--- src/rtl/commit_arbiter_if.sv ---
// Result bus between the execution branches, the commit arbiter and the writeback consumer.
// Upstream fields are flattened per branch (branch i in slice i); the output side carries one result.
`ifndef N_INSTR_BRANCHES
`define N_INSTR_BRANCHES 4
`endif

interface commit_arbiter_if #(
  parameter int data_width = 16,
  parameter int n_blocks   = 256,
  parameter int n_branches = `N_INSTR_BRANCHES
);
  localparam int BLK_W = (n_blocks > 1) ? $clog2(n_blocks) : 1;
  localparam int BR_W  = (n_branches > 1) ? $clog2(n_branches) : 1;

  logic [n_branches-1:0]            in_valid;
  logic [n_branches-1:0]            in_ready;
  logic [n_branches*BLK_W-1:0]      block_in;
  logic [n_branches*4-1:0]          dest_in;
  logic [n_branches*data_width-1:0] data_in;
  logic [n_branches*9-1:0]          commit_id_in;
  logic [n_branches-1:0]            commit_flag_in;

  logic                             out_valid;
  logic                             out_ready;
  logic [BLK_W-1:0]                 block_out;
  logic [3:0]                       dest_out;
  logic signed [data_width-1:0]     data_out;
  logic [8:0]                       commit_id_out;
  logic                             commit_flag_out;
  logic [BR_W-1:0]                  src_branch_out;

  modport master (
    output in_valid, block_in, dest_in, data_in, commit_id_in, commit_flag_in, out_ready,
    input  in_ready, out_valid, block_out, dest_out, data_out, commit_id_out,
           commit_flag_out, src_branch_out
  );

  modport slave (
    input  in_valid, block_in, dest_in, data_in, commit_id_in, commit_flag_in, out_ready,
    output in_ready, out_valid, block_out, dest_out, data_out, commit_id_out,
           commit_flag_out, src_branch_out
  );
endinterface

--- src/rtl/commit_arbiter.sv ---
// Merges branch results into one commit stream: ordered items in commit_id order, others round-robin.
// 1-cycle accept-to-out_valid; in_ready drops while the output register is stalled. Watchdog: COMMIT_WATCHDOG_EN.
`ifndef N_INSTR_BRANCHES
`define N_INSTR_BRANCHES 4
`endif

module commit_arbiter #(
  parameter int data_width = 16,
  parameter int n_blocks   = 256,
  parameter int n_branches = `N_INSTR_BRANCHES,
  parameter int timeout    = 1024
) (
  input  logic             clk,
  input  logic             reset,
  input  logic             enable,
  input  logic             sample_tick,
  commit_arbiter_if.slave  bus,
  output logic [8:0]       expected_id,
  output logic             stall_error
);
  localparam int BLK_W = (n_blocks > 1) ? $clog2(n_blocks) : 1;
  localparam int BR_W  = (n_branches > 1) ? $clog2(n_branches) : 1;

  if (timeout < 1) begin : g_timeout_chk
    $error("commit_arbiter: timeout must be at least 1");
  end

  logic [BLK_W-1:0]      w_blk  [n_branches];
  logic [3:0]            w_dst  [n_branches];
  logic [data_width-1:0] w_dat  [n_branches];
  logic [8:0]            w_cid  [n_branches];
  logic [n_branches-1:0] w_ord_req;
  logic [n_branches-1:0] w_rr_req;

  logic                  r_out_valid;
  logic [BLK_W-1:0]      r_block;
  logic [3:0]            r_dest;
  logic [data_width-1:0] r_data;
  logic [8:0]            r_cid;
  logic                  r_cflag;
  logic [BR_W-1:0]       r_src;
  logic [8:0]            r_expected_id;
  logic [BR_W-1:0]       r_rr_ptr;

  for (genvar i = 0; i < n_branches; i++) begin : g_unpack
    assign w_blk[i]     = bus.block_in[i*BLK_W +: BLK_W];
    assign w_dst[i]     = bus.dest_in[i*4 +: 4];
    assign w_dat[i]     = bus.data_in[i*data_width +: data_width];
    assign w_cid[i]     = bus.commit_id_in[i*9 +: 9];
    assign w_ord_req[i] = bus.in_valid[i] & bus.commit_flag_in[i] & (w_cid[i] == r_expected_id);
    assign w_rr_req[i]  = bus.in_valid[i] & ~bus.commit_flag_in[i];
  end

  logic            w_slot_free;
  logic            w_ord_hit;
  logic [BR_W-1:0] w_ord_idx;
  logic            w_rr_hit;
  logic [BR_W-1:0] w_rr_idx;
  logic            w_grant_vld;
  logic [BR_W-1:0] w_grant_idx;
  logic            w_accept;

  assign w_slot_free = ~r_out_valid | bus.out_ready;

  // Descending scans so the last hit written is the lowest index / nearest to rr_ptr.
  always_comb begin : ord_search
    w_ord_hit = 1'b0;
    w_ord_idx = '0;
    for (int i = n_branches - 1; i >= 0; i--) begin
      if (w_ord_req[i]) begin
        w_ord_hit = 1'b1;
        w_ord_idx = BR_W'(i);
      end
    end
  end

  always_comb begin : rr_search
    int              idx;
    logic [BR_W-1:0] j;
    w_rr_hit = 1'b0;
    w_rr_idx = '0;
    idx      = 0;
    j        = '0;
    for (int k = n_branches - 1; k >= 0; k--) begin
      idx = int'(r_rr_ptr) + k;
      if (idx >= n_branches) idx = idx - n_branches;
      j = BR_W'(idx);
      if (w_rr_req[j]) begin
        w_rr_hit = 1'b1;
        w_rr_idx = j;
      end
    end
  end

  assign w_grant_vld = enable & ~reset & w_slot_free & (w_ord_hit | w_rr_hit);
  assign w_grant_idx = w_ord_hit ? w_ord_idx : w_rr_idx;

  always_comb begin
    bus.in_ready = '0;
    if (w_grant_vld) bus.in_ready[w_grant_idx] = 1'b1;
  end

  assign w_accept = |(bus.in_valid & bus.in_ready);

  always_ff @(posedge clk) begin
    if (reset) begin
      r_out_valid   <= 1'b0;
      r_block       <= '0;
      r_dest        <= '0;
      r_data        <= '0;
      r_cid         <= '0;
      r_cflag       <= 1'b0;
      r_src         <= '0;
      r_expected_id <= '0;
      r_rr_ptr      <= '0;
    end else if (enable) begin
      if (w_accept) begin
        r_out_valid <= 1'b1;
        r_block     <= w_blk[w_grant_idx];
        r_dest      <= w_dst[w_grant_idx];
        r_data      <= w_dat[w_grant_idx];
        r_cid       <= w_cid[w_grant_idx];
        r_cflag     <= w_ord_hit;
        r_src       <= w_grant_idx;
        if (!w_ord_hit)
          r_rr_ptr <= (w_grant_idx == BR_W'(n_branches - 1)) ? '0 : w_grant_idx + 1'b1;
      end else if (bus.out_ready && r_out_valid) begin
        r_out_valid <= 1'b0;
      end
      // A new sample program restarts the ordering chain even if an ordered item commits now.
      if (sample_tick)
        r_expected_id <= '0;
      else if (w_accept && w_ord_hit)
        r_expected_id <= r_expected_id + 9'd1;
    end
  end

  assign bus.out_valid       = r_out_valid;
  assign bus.block_out       = r_block;
  assign bus.dest_out        = r_dest;
  assign bus.data_out        = $signed(r_data);
  assign bus.commit_id_out   = r_cid;
  assign bus.commit_flag_out = r_cflag;
  assign bus.src_branch_out  = r_src;
  assign expected_id         = r_expected_id;

`ifdef COMMIT_WATCHDOG_EN
  logic [15:0] r_wd_cnt;
  logic        r_stall_error;
  logic        w_ord_pending;

  assign w_ord_pending = |(bus.in_valid & bus.commit_flag_in);

  always_ff @(posedge clk) begin
    if (reset) begin
      r_wd_cnt      <= '0;
      r_stall_error <= 1'b0;
    end else if (enable) begin
      if (sample_tick) begin
        r_wd_cnt      <= '0;
        r_stall_error <= 1'b0;
      end else if (w_accept) begin
        r_wd_cnt <= '0;
      end else if (w_ord_pending && (r_wd_cnt != 16'(timeout))) begin
        r_wd_cnt <= r_wd_cnt + 16'd1;
        if (r_wd_cnt + 16'd1 == 16'(timeout)) r_stall_error <= 1'b1;
      end
    end
  end

  assign stall_error = r_stall_error;
`else
  assign stall_error = 1'b0;
`endif

endmodule

--- src/flat_wrapper.sv ---
// flat-port wrapper written by rule: the top's interface ports become plain ports
module commit_arbiter_flat 
#(
  parameter int data_width = 16,
  parameter int n_blocks   = 256,
  parameter int n_branches = `N_INSTR_BRANCHES,
  parameter int timeout    = 1024
)
  (clk, reset, enable, sample_tick, expected_id, stall_error, bus_in_valid, bus_block_in, bus_dest_in, bus_data_in, bus_commit_id_in, bus_commit_flag_in, bus_out_ready, bus_in_ready, bus_out_valid, bus_block_out, bus_dest_out, bus_data_out, bus_commit_id_out, bus_commit_flag_out, bus_src_branch_out);
  commit_arbiter_if #(.data_width(data_width), .n_blocks(n_blocks), .n_branches(n_branches)) bus_i ();
  input  logic clk;
  input  logic reset;
  input  logic enable;
  input  logic sample_tick;
  output logic [8:0] expected_id;
  output logic stall_error;
  input wire logic [$bits(bus_i.in_valid)-1:0] bus_in_valid;
  input wire logic [$bits(bus_i.block_in)-1:0] bus_block_in;
  input wire logic [$bits(bus_i.dest_in)-1:0] bus_dest_in;
  input wire logic [$bits(bus_i.data_in)-1:0] bus_data_in;
  input wire logic [$bits(bus_i.commit_id_in)-1:0] bus_commit_id_in;
  input wire logic [$bits(bus_i.commit_flag_in)-1:0] bus_commit_flag_in;
  input wire logic [$bits(bus_i.out_ready)-1:0] bus_out_ready;
  output wire logic [$bits(bus_i.in_ready)-1:0] bus_in_ready;
  output wire logic [$bits(bus_i.out_valid)-1:0] bus_out_valid;
  output wire logic [$bits(bus_i.block_out)-1:0] bus_block_out;
  output wire logic [$bits(bus_i.dest_out)-1:0] bus_dest_out;
  output wire logic [$bits(bus_i.data_out)-1:0] bus_data_out;
  output wire logic [$bits(bus_i.commit_id_out)-1:0] bus_commit_id_out;
  output wire logic [$bits(bus_i.commit_flag_out)-1:0] bus_commit_flag_out;
  output wire logic [$bits(bus_i.src_branch_out)-1:0] bus_src_branch_out;
  assign bus_i.in_valid = bus_in_valid;
  assign bus_i.block_in = bus_block_in;
  assign bus_i.dest_in = bus_dest_in;
  assign bus_i.data_in = bus_data_in;
  assign bus_i.commit_id_in = bus_commit_id_in;
  assign bus_i.commit_flag_in = bus_commit_flag_in;
  assign bus_i.out_ready = bus_out_ready;
  assign bus_in_ready = bus_i.in_ready;
  assign bus_out_valid = bus_i.out_valid;
  assign bus_block_out = bus_i.block_out;
  assign bus_dest_out = bus_i.dest_out;
  assign bus_data_out = bus_i.data_out;
  assign bus_commit_id_out = bus_i.commit_id_out;
  assign bus_commit_flag_out = bus_i.commit_flag_out;
  assign bus_src_branch_out = bus_i.src_branch_out;
  commit_arbiter #(.data_width(data_width), .n_blocks(n_blocks), .n_branches(n_branches), .timeout(timeout)) u_core (.clk(clk), .reset(reset), .enable(enable), .sample_tick(sample_tick), .bus(bus_i), .expected_id(expected_id), .stall_error(stall_error));
endmodule
--- config.mk ---
export PLATFORM = asap7
export DESIGN_NAME = commit_arbiter_flat
export DESIGN_NICKNAME = d
export VERILOG_FILES = /design/src/rtl/commit_arbiter_if.sv /design/src/rtl/commit_arbiter.sv /design/src/flat_wrapper.sv
export SDC_FILE = /design/constraint.sdc
export NUM_CORES = 1
export LEC_CHECK = 0
export CAP_MARGIN = 40
export CORE_UTILIZATION = 55
export CORNER = TC
export CTS_CLUSTER_DIAMETER = 25
export DETAILED_ROUTE_END_ITERATION = 7
export DONT_BUFFER_PORTS = 1
export PLACE_DENSITY = 0.76
export SYNTH_ARGS = -nofsm -noshare
export SYNTH_HDL_FRONTEND = slang
export SYNTH_SLANG_ARGS = --single-unit
--- constraint.sdc ---
# times in ps, capacitances in fF
create_clock -name clk -period 364 [get_ports clk]
set_input_delay 54.6 -clock clk [delete_from_list [all_inputs] [get_ports clk]]
set_output_delay 54.6 -clock clk [all_outputs]
set_load 1 [all_outputs]
==> results of run 1 <==
-- metrics by stage --
step / cell area (um^2) / setup TNS, ps / power [mW] / std cells / utilization (%)
2_1_floorplan: 65.3 / -720 / 0.307 / 565 / -
3_3_place_gp: 69.3 / -1287 / 0.317 / 662 / 60.9
3_5_place_dp: 69.3 / -1456 / 0.318 / 662 / 60.9
4_1_cts: 74.2 / -2473 / 0.423 / 692 / 65.2
5_1_grt: 76.4 / -2703 / 0.441 / 706 / 67.2
6_report: 76.4 / -2356 / 0.429 / 706 / 67.2
-- worst max path at each step --
stage          depth (start not counted)  slack [ps]                                        to                               start
2_1_floorplan                         11         -20  u_core.bus.commit_id_out[1]$_SDFFE_PP0P_  u_core.expected_id[0]$_SDFFE_PP0P_
3_3_place_gp                          10         -35      u_core.bus.block_out[4]$_SDFFE_PP0P_  u_core.expected_id[4]$_SDFFE_PP0P_
3_5_place_dp                          10         -41      u_core.bus.block_out[4]$_SDFFE_PP0P_  u_core.expected_id[4]$_SDFFE_PP0P_
4_1_cts                               10         -77                           bus_in_ready[1]  u_core.expected_id[4]$_SDFFE_PP0P_
5_1_grt                                9         -82                           bus_in_ready[0]  u_core.expected_id[5]$_SDFFE_PP0P_
6_report                               9         -72                           bus_in_ready[0]  u_core.expected_id[5]$_SDFFE_PP0P_
-- cells in the final DEF, fill, tap and decap left out, types with 3 or more instances in the layout --
cell type / synthesis / routed
NOR2x2: 0 / 4
AOI21x1: 3 / 3
BUFx12f: 0 / 13
BUFx4f: 3 / 4
AND3x1: 4 / 4
OA21x2: 12 / 12
XOR2x2: 13 / 13
OAI21x1: 4 / 4
AO21x1: 14 / 13
INVx1: 68 / 65
XNOR2x2: 22 / 22
DFFHQNx1: 52 / 51
NAND2x1: 48 / 47
AO221x1: 6 / 6
BUFx4: 0 / 5
INVx2: 1 / 4
OA211x2: 73 / 73
OR4x1: 10 / 10
AND2x4: 0 / 5
BUFx2: 16 / 6
AO32x1: 3 / 3
NOR2x1: 14 / 10
AND2x2: 83 / 78
NAND3x1: 3 / 3
OR5x1: 7 / 7
BUFx3: 14 / 54
OR3x1: 47 / 47
AND4x1: 9 / 9
BUFx6f: 7 / 19
OR2x2: 11 / 10
-- sequential cells by signal, summed over array words and instances (netlist names) --
name,cells
u_core.r_rr_ptr,2
u_core.bus.block_out,8
u_core.bus.dest_out,4
u_core.bus.src_branch_out,2
u_core.expected_id,9
u_core.bus.out_valid,1
u_core.bus.data_out,16
u_core.bus.commit_flag_out,1
u_core.bus.commit_id_out,9
-- cell type report --
| class | count | area (um^2) |
|---|---|---|
| multi-input cells | 403 | 43.3 |
| fillers | 590 | 37.3 |
| flip-flops and latches | 52 | 15.2 |
| repair buffers | 95 | 11.8 |
| inverters | 69 | 3.08 |
| well taps | 78 | 2.27 |
| clock buffers | 7 | 0.744 |
| clock inverters | 1 | 0.0729 |
| tie cells | 1 | 0.0437 |
-- timing repair --
item | in CTS | in global routing
cloned | 2 | 2
pin swaps | 25 | 19
endpoints found under the hold margin | 3 | 2
setup buffers | 19 | 10
hold buffers | 1 | 5
setup endpoints to repair | 48 | 52
gates resized for setup | 40 | 24
-- power by group through the flow --
| stage | clock network (mW) | registers [mW] | logic [mW] |
|---|---|---|---|
| 2_1_floorplan | 0 | 0.196 | 0.111 |
| 3_3_place_gp | 0 | 0.197 | 0.120 |
| 3_5_place_dp | 0 | 0.197 | 0.121 |
| 4_1_cts | 0.0946 | 0.190 | 0.138 |
| 5_1_grt | 0.0992 | 0.190 | 0.151 |
| 6_report | 0.0939 | 0.190 | 0.145 |
-- layer usage --
metal | vias up | routed length (um) | GRT usage [%]
M7 | - | 0 | 0
M6 | 0 | 0 | 0
M5 | 0 | 185 | 7.22
M4 | 155 | 286 | 5.42
M3 | 513 | 825 | 24.9
M2 | 2842 | 536 | 26.0
M1 | 2060 | - | -
-- cells by family (layout without fill, tap and decap cells) --
family	count (synthesis)	count (layout)
AND/OR/NAND/NOR	242	242
AO/OA/AOI/OAI	125	125
buffers and inverters	109	172
flip-flops	52	52
XOR/XNOR	36	36
other	1	1
-- worst max-delay path, stage by stage (launching register included) --
cell	delay (ps)
DFFHQNx1	73
BUFx3	27
XNOR2x2	36
OR5x1	37
OR5x1	41
AND4x2	21
OA21x2	26
OR2x6	29
BUFx12f	19
NOR2x2	9
==> flow_summary.toml, run 1 <==
[synth]
synth.largest_area_cell = "DFFHQNx1"
syn-num-nets = 726
synth_async_sr_flop_share_pct = 0
synthSimpleGateAreaFrac_pct = 34.3
synth.top_cells.by_area = "DFFHQNx1, OA211x2, AND2x2"
syn-mean-instance-area_um2 = 0.114
synthesis.instances = 565
yosys.area_share.adder_pct = 0
synthDistinctLibCells = 38
share_of_the_synthesized_area_in_the_top_cell_type_pct = 23.5
leading_register_cell_type_out_of_synthesis = "DFFHQNx1"
yosysMostFrequentCell = "AND2x2"
largest_family_of_logic_cells_by_synthesized_area = "simple AND/OR/NAND/NOR gates"
ys_ff_latch = 52
synth.top_cells.by_count = "AND2x2, OA211x2, INVx1"
synth.yosys.seq_area_share_pct = 23.5
synth-compound-area-share_pct = 22.6
syn-cell-area_um2 = 64.6
yosysWarnings = 1
synth_xor_xnor_area_share_pct = 8.96

[clocking]
cts_buffers = 5
cts.root.buffer_cell = "BUFx4"
worst_setup_hold_path_clk_slew_ps = 30
h-tree-depth = 2
clock_latency_ps = 61
cts_tree = "done"
cts_num_sinks = 52
cts_buffer_depth = 2

[setup_path]
critPathArrivalTime_ps = 382
setup.worst_path.class = "reg -> out"
required_ps = 309
startpoint_type = "register"
critPathCaptureType = "output port"
timing.rr.start = "u_core.expected_id[5]$_SDFFE_PP0P_"
timing.reg2reg.worst_path_depth = 12
r2r_setup_slack_ps = -62
r2r_path_end = "u_core.bus.commit_id_out[0]$_SDFFE_PP0P_"
path_max_fanout = 5

[route]
route.antenna.remaining_nets = 0
detailedRoute.firstPassIterationCount = 4
routed_wl_mm = 1.83
drt_first_iter_violations = 100
route.detailed.vias_per_inst = 7.89
avgRoutedWirePerCell_um = 2.60
dr_total_vias = 5570
drt_drc_violations_left = 0

[placed_design]
globalplace.congestion = 0.611
pre_cts_ws_ps = -40.7
buffer_ports.inserted = 0
dp_hpwl_mm = 1.39

[floorplanning]
top_level_ports = 216
core_region_area_um2 = 114
die-area_um2 = 165
effective_utilization_at_floorplan_pct = 56.8
fp.dieH_um = 12.8
die_x_um = 12.8
placementRows = 39

[timing]
timing.final.crit_share_pct = 120
rsz0062_at_grt = "yes"
final_count_of_negative_setup_slack_endpoints = 50
timing.slew.headroom_pct = 68.4
drv_slew = 0
fmaxAchievable_ghz = 2.29
final-hold-violation-count = 0
tightestPinTransition_ps = 101
setup_ws_ps = -72.4
fin_crit_ps = 436
hold_slack_ps = 4.80
fin_worst_skew_ps = 3.77

[min_path]
min-delay-start = "bus_data_in[61]"
min_path_type = "in -> reg"
timing.hold.worst_path_depth = 1
hold_end = "u_core.bus.data_out[13]$_SDFFE_PP0P_"

[power]
power_density_nw_per_um2 = 5610
p_sw_mw = 0.123
power.internal_mw = 0.305
power.clock.fraction_pct = 21.9
power_frac_comb_pct = 33.8
swShare_pct = 28.8
p_leak_nw = 81.8
ir_drop_uv = 4140
share_seq_of_total_power_pct = 44.3

[final_layout]
num_antenna_cells = 0
final_net_count = 788
area_delta_synth_final_pct = 18.4
proportion_of_layout_cells_with_a_drive_suffix_above_1_pct = 53.2

[outcome]
outcome = "finished with violations"
violations = "setup timing"

[flow_run]
drv.max_cap_violation_count = 0

[global_route]
grt_max_degree = 43
grt.total_usage_pct = 12.9
grt_remaining_overflow = 0
first_global_vias = 5277
grt_pass1_wl_mm = 2.70
No activity file was read; power rests on OpenSTA's default activity.
==> inputs of run 2 (changes only) <==
--- a/config.mk
+++ b/config.mk
@@ -8,6 +8,7 @@
 export CAP_MARGIN = 40
 export CORE_UTILIZATION = 55
 export CORNER = TC
+export CTS_BUF_LIST = BUFx2_ASAP7_75t_R
 export CTS_CLUSTER_DIAMETER = 25
 export DETAILED_ROUTE_END_ITERATION = 7
 export DONT_BUFFER_PORTS = 1
==> flow_summary.toml, run 2 (synthesis results as in run 1) <==
[timing]
fin_worst_skew_ps = 6.06
drv_slew = 0
fin_crit_ps = 442
setup_ws_ps = -78.4
final_count_of_negative_setup_slack_endpoints = 51
final-hold-violation-count = 0
rsz0062_at_grt = "yes"
fmaxAchievable_ghz = 2.26
timing.final.crit_share_pct = 122
timing.slew.headroom_pct = 66.4
tightestPinTransition_ps = 107

[final_layout]
num-fill-cells = 556
area_delta_synth_final_pct = 20.5
proportion_of_layout_cells_with_a_drive_suffix_above_1_pct = 55.8
final_net_count = 820
num_antenna_cells = 0
most-common-layout-cells = "AND2x2, OA211x2, INVx1"
final_cell_area_um2 = 77.8
largest_register_ffs = 16
mostFrequentLayoutCell = "AND2x2"

[placed_design]
buffer_ports.inserted = 0
globalplace.congestion = 0.611
dp_hpwl_mm = 1.39
placed_cell_area_um2 = 69.3

[clocking]
cts_num_sinks = 52
cts.root.buffer_cell = "BUFx2"
cts_tree = "done"
worst_setup_hold_path_clk_slew_ps = 50
cts_buffer_depth = 2
clock_latency_ps = 63
cts_buffers = 5
h-tree-depth = 2

[global_route]
grt_pass1_wl_mm = 2.74
grt_remaining_overflow = 0
first_global_vias = 5516
grt.total_usage_pct = 13.1
grt_max_degree = 43

[min_path]
timing.hold.worst_path_depth = 2
min_path_type = "in -> reg"
min-delay-start = "bus_commit_id_in[22]"
hold_end = "u_core.bus.commit_id_out[4]$_SDFFE_PP0P_"

[outcome]
outcome = "finished with violations"
violations = "setup timing"

[floorplanning]
die-area_um2 = 165
effective_utilization_at_floorplan_pct = 56.8
core_region_area_um2 = 114
top_level_ports = 216
die_x_um = 12.8
placementRows = 39
fp.dieH_um = 12.8

[power]
power.internal_mw = 0.285
swShare_pct = 30.4
share_seq_of_total_power_pct = 46.3
power_density_nw_per_um2 = 5260
p_leak_nw = 82.0
p_sw_mw = 0.124
totalPowerFinal_mw = 0.409
ir_drop_uv = 4120
power_frac_comb_pct = 35.4
power.clock.fraction_pct = 18.4

[route]
drt_drc_violations_left = 0
route.antenna.remaining_nets = 0
drt_first_iter_violations = 99
detailroute.wirelength.m3_um = 856
routed_wl_mm = 1.85
route.detailed.vias_per_inst = 7.67
avgRoutedWirePerCell_um = 2.51
route.layer.m2.wl_um = 528
routed_wire_length_on_m4_um = 284
routed.top_layer = "M5"
detailedRoute.firstPassIterationCount = 4
dr_total_vias = 5664

[setup_path]
timing.reg2reg.worst_path_depth = 11
critPathArrivalTime_ps = 388
timing.rr.start = "u_core.expected_id[5]$_SDFFE_PP0P_"
setup.worst_path.class = "reg -> out"
r2r_path_end = "u_core.bus.commit_id_out[3]$_SDFFE_PP0P_"
critPathCaptureType = "output port"
required_ps = 309
startpoint_type = "register"
critical-path-max-stage-delay_ps = 81
cpMaxStageDelayCell = "DFFHQNx2"
path_max_fanout = 7
critical_path.cell_chain = "BUFx6f > XNOR2x2 > AO221x1 > OR5x1 > NAND2x1 > OA21x2 > OR2x6 > BUFx12f > NOR2x2"
r2r_setup_slack_ps = -50

[flow_run]
drv.max_cap_violation_count = 0
run 2: cell types whose count changed in the layout (fill, tap and decap cells not counted), sizes merged:
cell and change:
INV +2, BUF +30
run 2: area by class of cell:
class / count / area (um^2) / share of cell area, %
Multi-Input combinational cell: 403 / 43.1 / 55.5
Sequential cell: 52 / 15.2 / 19.5
Timing Repair Buffer: 127 / 13.5 / 17.4
Inverter: 69 / 3.09 / 3.97
Tap cell: 78 / 2.27 / 2.92
Clock buffer: 5 / 0.365 / 0.469
Clock inverter: 3 / 0.190 / 0.244
Tie cell: 1 / 0.0437 / 0.0562
run 2: worst max path at each step:
stage          cells past startpoint                                       end                          startpoint  slack (ps)
2_1_floorplan                     11  u_core.bus.commit_id_out[1]$_SDFFE_PP0P_  u_core.expected_id[0]$_SDFFE_PP0P_         -20
3_3_place_gp                      10      u_core.bus.block_out[4]$_SDFFE_PP0P_  u_core.expected_id[4]$_SDFFE_PP0P_         -35
3_5_place_dp                      10      u_core.bus.block_out[4]$_SDFFE_PP0P_  u_core.expected_id[4]$_SDFFE_PP0P_         -41
4_1_cts                           10                           bus_in_ready[1]  u_core.expected_id[4]$_SDFFE_PP0P_         -82
5_1_grt                            9                           bus_in_ready[0]  u_core.expected_id[3]$_SDFFE_PP0P_         -89
6_report                           9                           bus_in_ready[0]  u_core.expected_id[3]$_SDFFE_PP0P_         -78
run 2: routing by layer:
metal	GRT usage, %	vias up
M7	0	-
M6	0	0
M5	6.95	0
M4	5.61	161
M3	25.9	546
M2	25.7	2833
M1	-	2124
run 2: power by group through the flow:
stage | combinational [mW] | clock, mW | sequential [mW]
finish | 0.145 | 0.0752 | 0.189
global route | 0.151 | 0.0795 | 0.190
CTS | 0.140 | 0.0752 | 0.189
detailed placement | 0.121 | 0 | 0.197
global placement | 0.120 | 0 | 0.197
floorplan | 0.111 | 0 | 0.196
run 2: stage by stage:
stage / utilization [%] / std cells / worst slack, ps / TNS (ps) / hold slack [ps]
6_report: 68.4 / 738 / -78.4 / -2130 / 5.66
5_1_grt: 68.4 / 738 / -89.5 / -2559 / 0.176
4_1_cts: 67.3 / 728 / -82.4 / -2400 / 3.53
3_5_place_dp: 60.9 / 662 / -40.7 / -1456 / 50.4
3_3_place_gp: 60.9 / 662 / -35.2 / -1287 / 50.2
2_1_floorplan: - / 565 / -19.7 / -720 / 49.3
run 2: timing repair:
item,4_1_cts,5_1_grt
cloned,2,1
resized for setup,37,14
endpoints found under the hold margin,36,0
setup buffers,17,13
endpoints found under the setup margin,48,54
pin swaps,19,19
hold buffers,39,0
run 2: worst max-delay path: cells and delay by family (launching register included):
kind / cells / cell delay, ps
flip-flops: 1 / 81
AND/OR/NAND/NOR: 4 / 105
AO/OA/AOI/OAI: 2 / 59
XOR/XNOR: 1 / 34
buffers and inverters: 2 / 44
==> inputs of run 3 (changes only) <==
--- a/config.mk
+++ b/config.mk
@@ -5,7 +5,9 @@
 export SDC_FILE = /design/constraint.sdc
 export NUM_CORES = 1
 export LEC_CHECK = 0
+export ABC_AREA = 1
 export CAP_MARGIN = 40
+export CORE_ASPECT_RATIO = 1.75
 export CORE_UTILIZATION = 55
 export CORNER = TC
 export CTS_BUF_LIST = BUFx2_ASAP7_75t_R
==> flow_summary.toml, run 3 <==
[timing]
timing.slew.headroom_pct = 58.5
timing.final.crit_share_pct = 116
fin_crit_ps = 422
drv_slew = 0
rsz0062_at_grt = "yes"
fmaxAchievable_ghz = 2.37
tightestPinTransition_ps = 133
fin_worst_skew_ps = 7.43
final_count_of_negative_setup_slack_endpoints = 44
hold_slack_ps = 3.83
setup_ws_ps = -58.1
final-hold-violation-count = 0

[global_route]
grt.total_usage_pct = 13.7
first_global_vias = 7743
grt_max_degree = 25
grt_remaining_overflow = 0
grt_pass1_wl_mm = 4.03

[route]
route.antenna.remaining_nets = 0
detailedRoute.firstPassIterationCount = 4
route.detailed.vias_per_inst = 6.61
drt_drc_violations_left = 0
avgRoutedWirePerCell_um = 2.26
drt_first_iter_violations = 80
routed_wl_mm = 2.64
dr_total_vias = 7732

[synth]
synth.largest_area_cell = "NAND3x1"
synth.yosys.seq_area_share_pct = 15.7
ys_ff_latch = 52
syn-mean-instance-area_um2 = 0.112
yosysWarnings = 1
synthesis.instances = 863
synth.top_cells.by_count = "INVx1, NAND2x1, NOR2x1"
synth_async_sr_flop_share_pct = 0
share_of_the_synthesized_area_in_the_top_cell_type_pct = 15.8
synthDistinctLibCells = 38
leading_register_cell_type_out_of_synthesis = "DFFHQNx1"
syn-cell-area_um2 = 96.7
yosysMostFrequentCell = "INVx1"
syn-num-nets = 1024
synth.top_cells.by_area = "NAND3x1, DFFHQNx1, NAND2x1"

[clocking]
cts_num_sinks = 52
worst_setup_hold_path_clk_slew_ps = 56
cts.root.buffer_cell = "BUFx2"
cts_buffers = 5
clock_latency_ps = 64
cts_buffer_depth = 2
cts_tree = "done"
h-tree-depth = 2

[final_layout]
num-fill-cells = 807
num_antenna_cells = 0
proportion_of_layout_cells_with_a_drive_suffix_above_1_pct = 34.3
final_net_count = 1201
area_delta_synth_final_pct = 28.9
finished_layout_cells = 1169
most-common-layout-cells = "INVx1, NAND2x1, NOR2x1"
mostFrequentLayoutCell = "INVx1"
largest_register_ffs = 16
final_cell_area_um2 = 125

[placed_design]
globalplace.congestion = 0.564
pre_cts_ws_ps = -15.7
placed_cell_area_um2 = 106
dp.cells = 1039
dp_hpwl_mm = 2.07
buffer_ports.inserted = 0

[floorplanning]
die-area_um2 = 235
top_level_ports = 216
fp.dieH_um = 19.5
die_x_um = 12.0
effective_utilization_at_floorplan_pct = 56.0
core_region_area_um2 = 173
placementRows = 64

[outcome]
violations = "setup timing"
outcome = "finished with violations"

[power]
ir_drop_uv = 2820
power_density_nw_per_um2 = 5570
p_leak_nw = 116
totalPowerFinal_mw = 0.694

[flow_run]
drv.max_cap_violation_count = 0

[setup_path]
required_ps = 309
startpoint_type = "register"
critPathArrivalTime_ps = 368
critPathCaptureType = "output port"
path_max_fanout = 8
setup.worst_path.class = "reg -> out"

[min_path]
min_path_type = "in -> reg"
[run 3: changes by cell type in the layout (fill, tap and decap cells not counted), sizes merged, moves of 18 or more]
| cell | delta |
|---|---|
| AOI21 | +56 |
| NOR3 | +42 |
| OR3 | -42 |
| NOR2 | +100 |
| BUF | +94 |
| OAI21 | +61 |
| OA211 | -72 |
| AND2 | -66 |
| INV | +105 |
| NAND2 | +67 |
| XNOR2 | -18 |
| NAND3 | +92 |
[run 3: critical path, stage by stage (launching register included)]
cell,delay [ps]
DFFHQNx1,70
BUFx6f,27
XNOR2x2,40
NOR2x1,14
NAND3x1,15
NOR2x1,19
NOR2x1,21
AOI21x1,20
AOI21x1,19
BUFx3,27
NAND2x2,15
INVx2,10
[run 3: per-stage QoR]
step | utilization [%] | TNS (ps)
after floorplan | - | -389
after global placement | 61.6 | -264
after detailed placement | 61.6 | -500
after CTS | 71.3 | -1233
after global routing | 72.2 | -2045
final | 72.2 | -1354
[run 3: cells by family (layout without fill, tap and decap cells)]
family | Yosys count | count (layout) | synth area share (%)
other cells | 1 | 1 | 0.0452
simple gates | 398 | 398 | 46.9
buf+inv | 225 | 403 | 13.6
compound gates | 159 | 159 | 19.1
flops | 52 | 52 | 15.7
xor+xnor | 28 | 28 | 4.68
[run 3: timing repair]
item	CTS	global route
setup endpoints to repair	48	49
endpoints found under the hold margin	42	0
setup buffers	34	10
gates cloned	4	1
pin swaps	79	51
hold buffers	80	0
gates resized for setup	87	23
[run 3: worst paths after layout]
| path | from | endpoint | cells past startpoint | slack, ps |
|---|---|---|---|---|
| worst max-delay path | u_core.expected_id[5]$_SDFFE_PP0P_ | bus_in_ready[0] | 11 | -58 |
| worst min-delay path | bus_block_in[6] | u_core.bus.block_out[6]$_SDFFE_PP0P_ | 4 | 4 |
| worst max register to register | u_core.expected_id[7]$_SDFFE_PP0P_ | u_core.bus.data_out[6]$_SDFFE_PP0P_ | 19 | -43 |
| worst min register to register | u_core.bus.src_branch_out[1]$_SDFFE_PP0P_ | u_core.bus.src_branch_out[1]$_SDFFE_PP0P_ | 1 | 61 |
[run 3: layer usage]
layer	GRT usage (%)	routed length (um)	part of all wire (%)	up-vias
M1	-	-	-	3005
M5	6.09	194	7.3	0
M6	0	0	0	0
M3	32.4	1470	56	530
M7	0	0	0	-
M2	23.3	709	27	4065
M4	3.76	269	10	132
[run 3: layout make-up]
type	count	area [um^2]	area share, %
Timing Repair Buffer	221	23.5	18.9
Multi-Input combinational cell	585	73.6	59.1
Tie cell	1	0.0437	0.0351
Sequential cell	52	15.2	12.2
Tap cell	128	3.73	3.00
Clock inverter	3	0.233	0.187
Inverter	174	7.92	6.35
Clock buffer	5	0.365	0.293
[run 3: report_power, final]
group | internal (mW) | total (mW) | switching, mW
sequential | 0.192 | 0.203 | 0.0117
combinational | 0.180 | 0.411 | 0.231
clock | 0.0177 | 0.0801 | 0.0624
total | 0.389 | 0.694 | 0.305
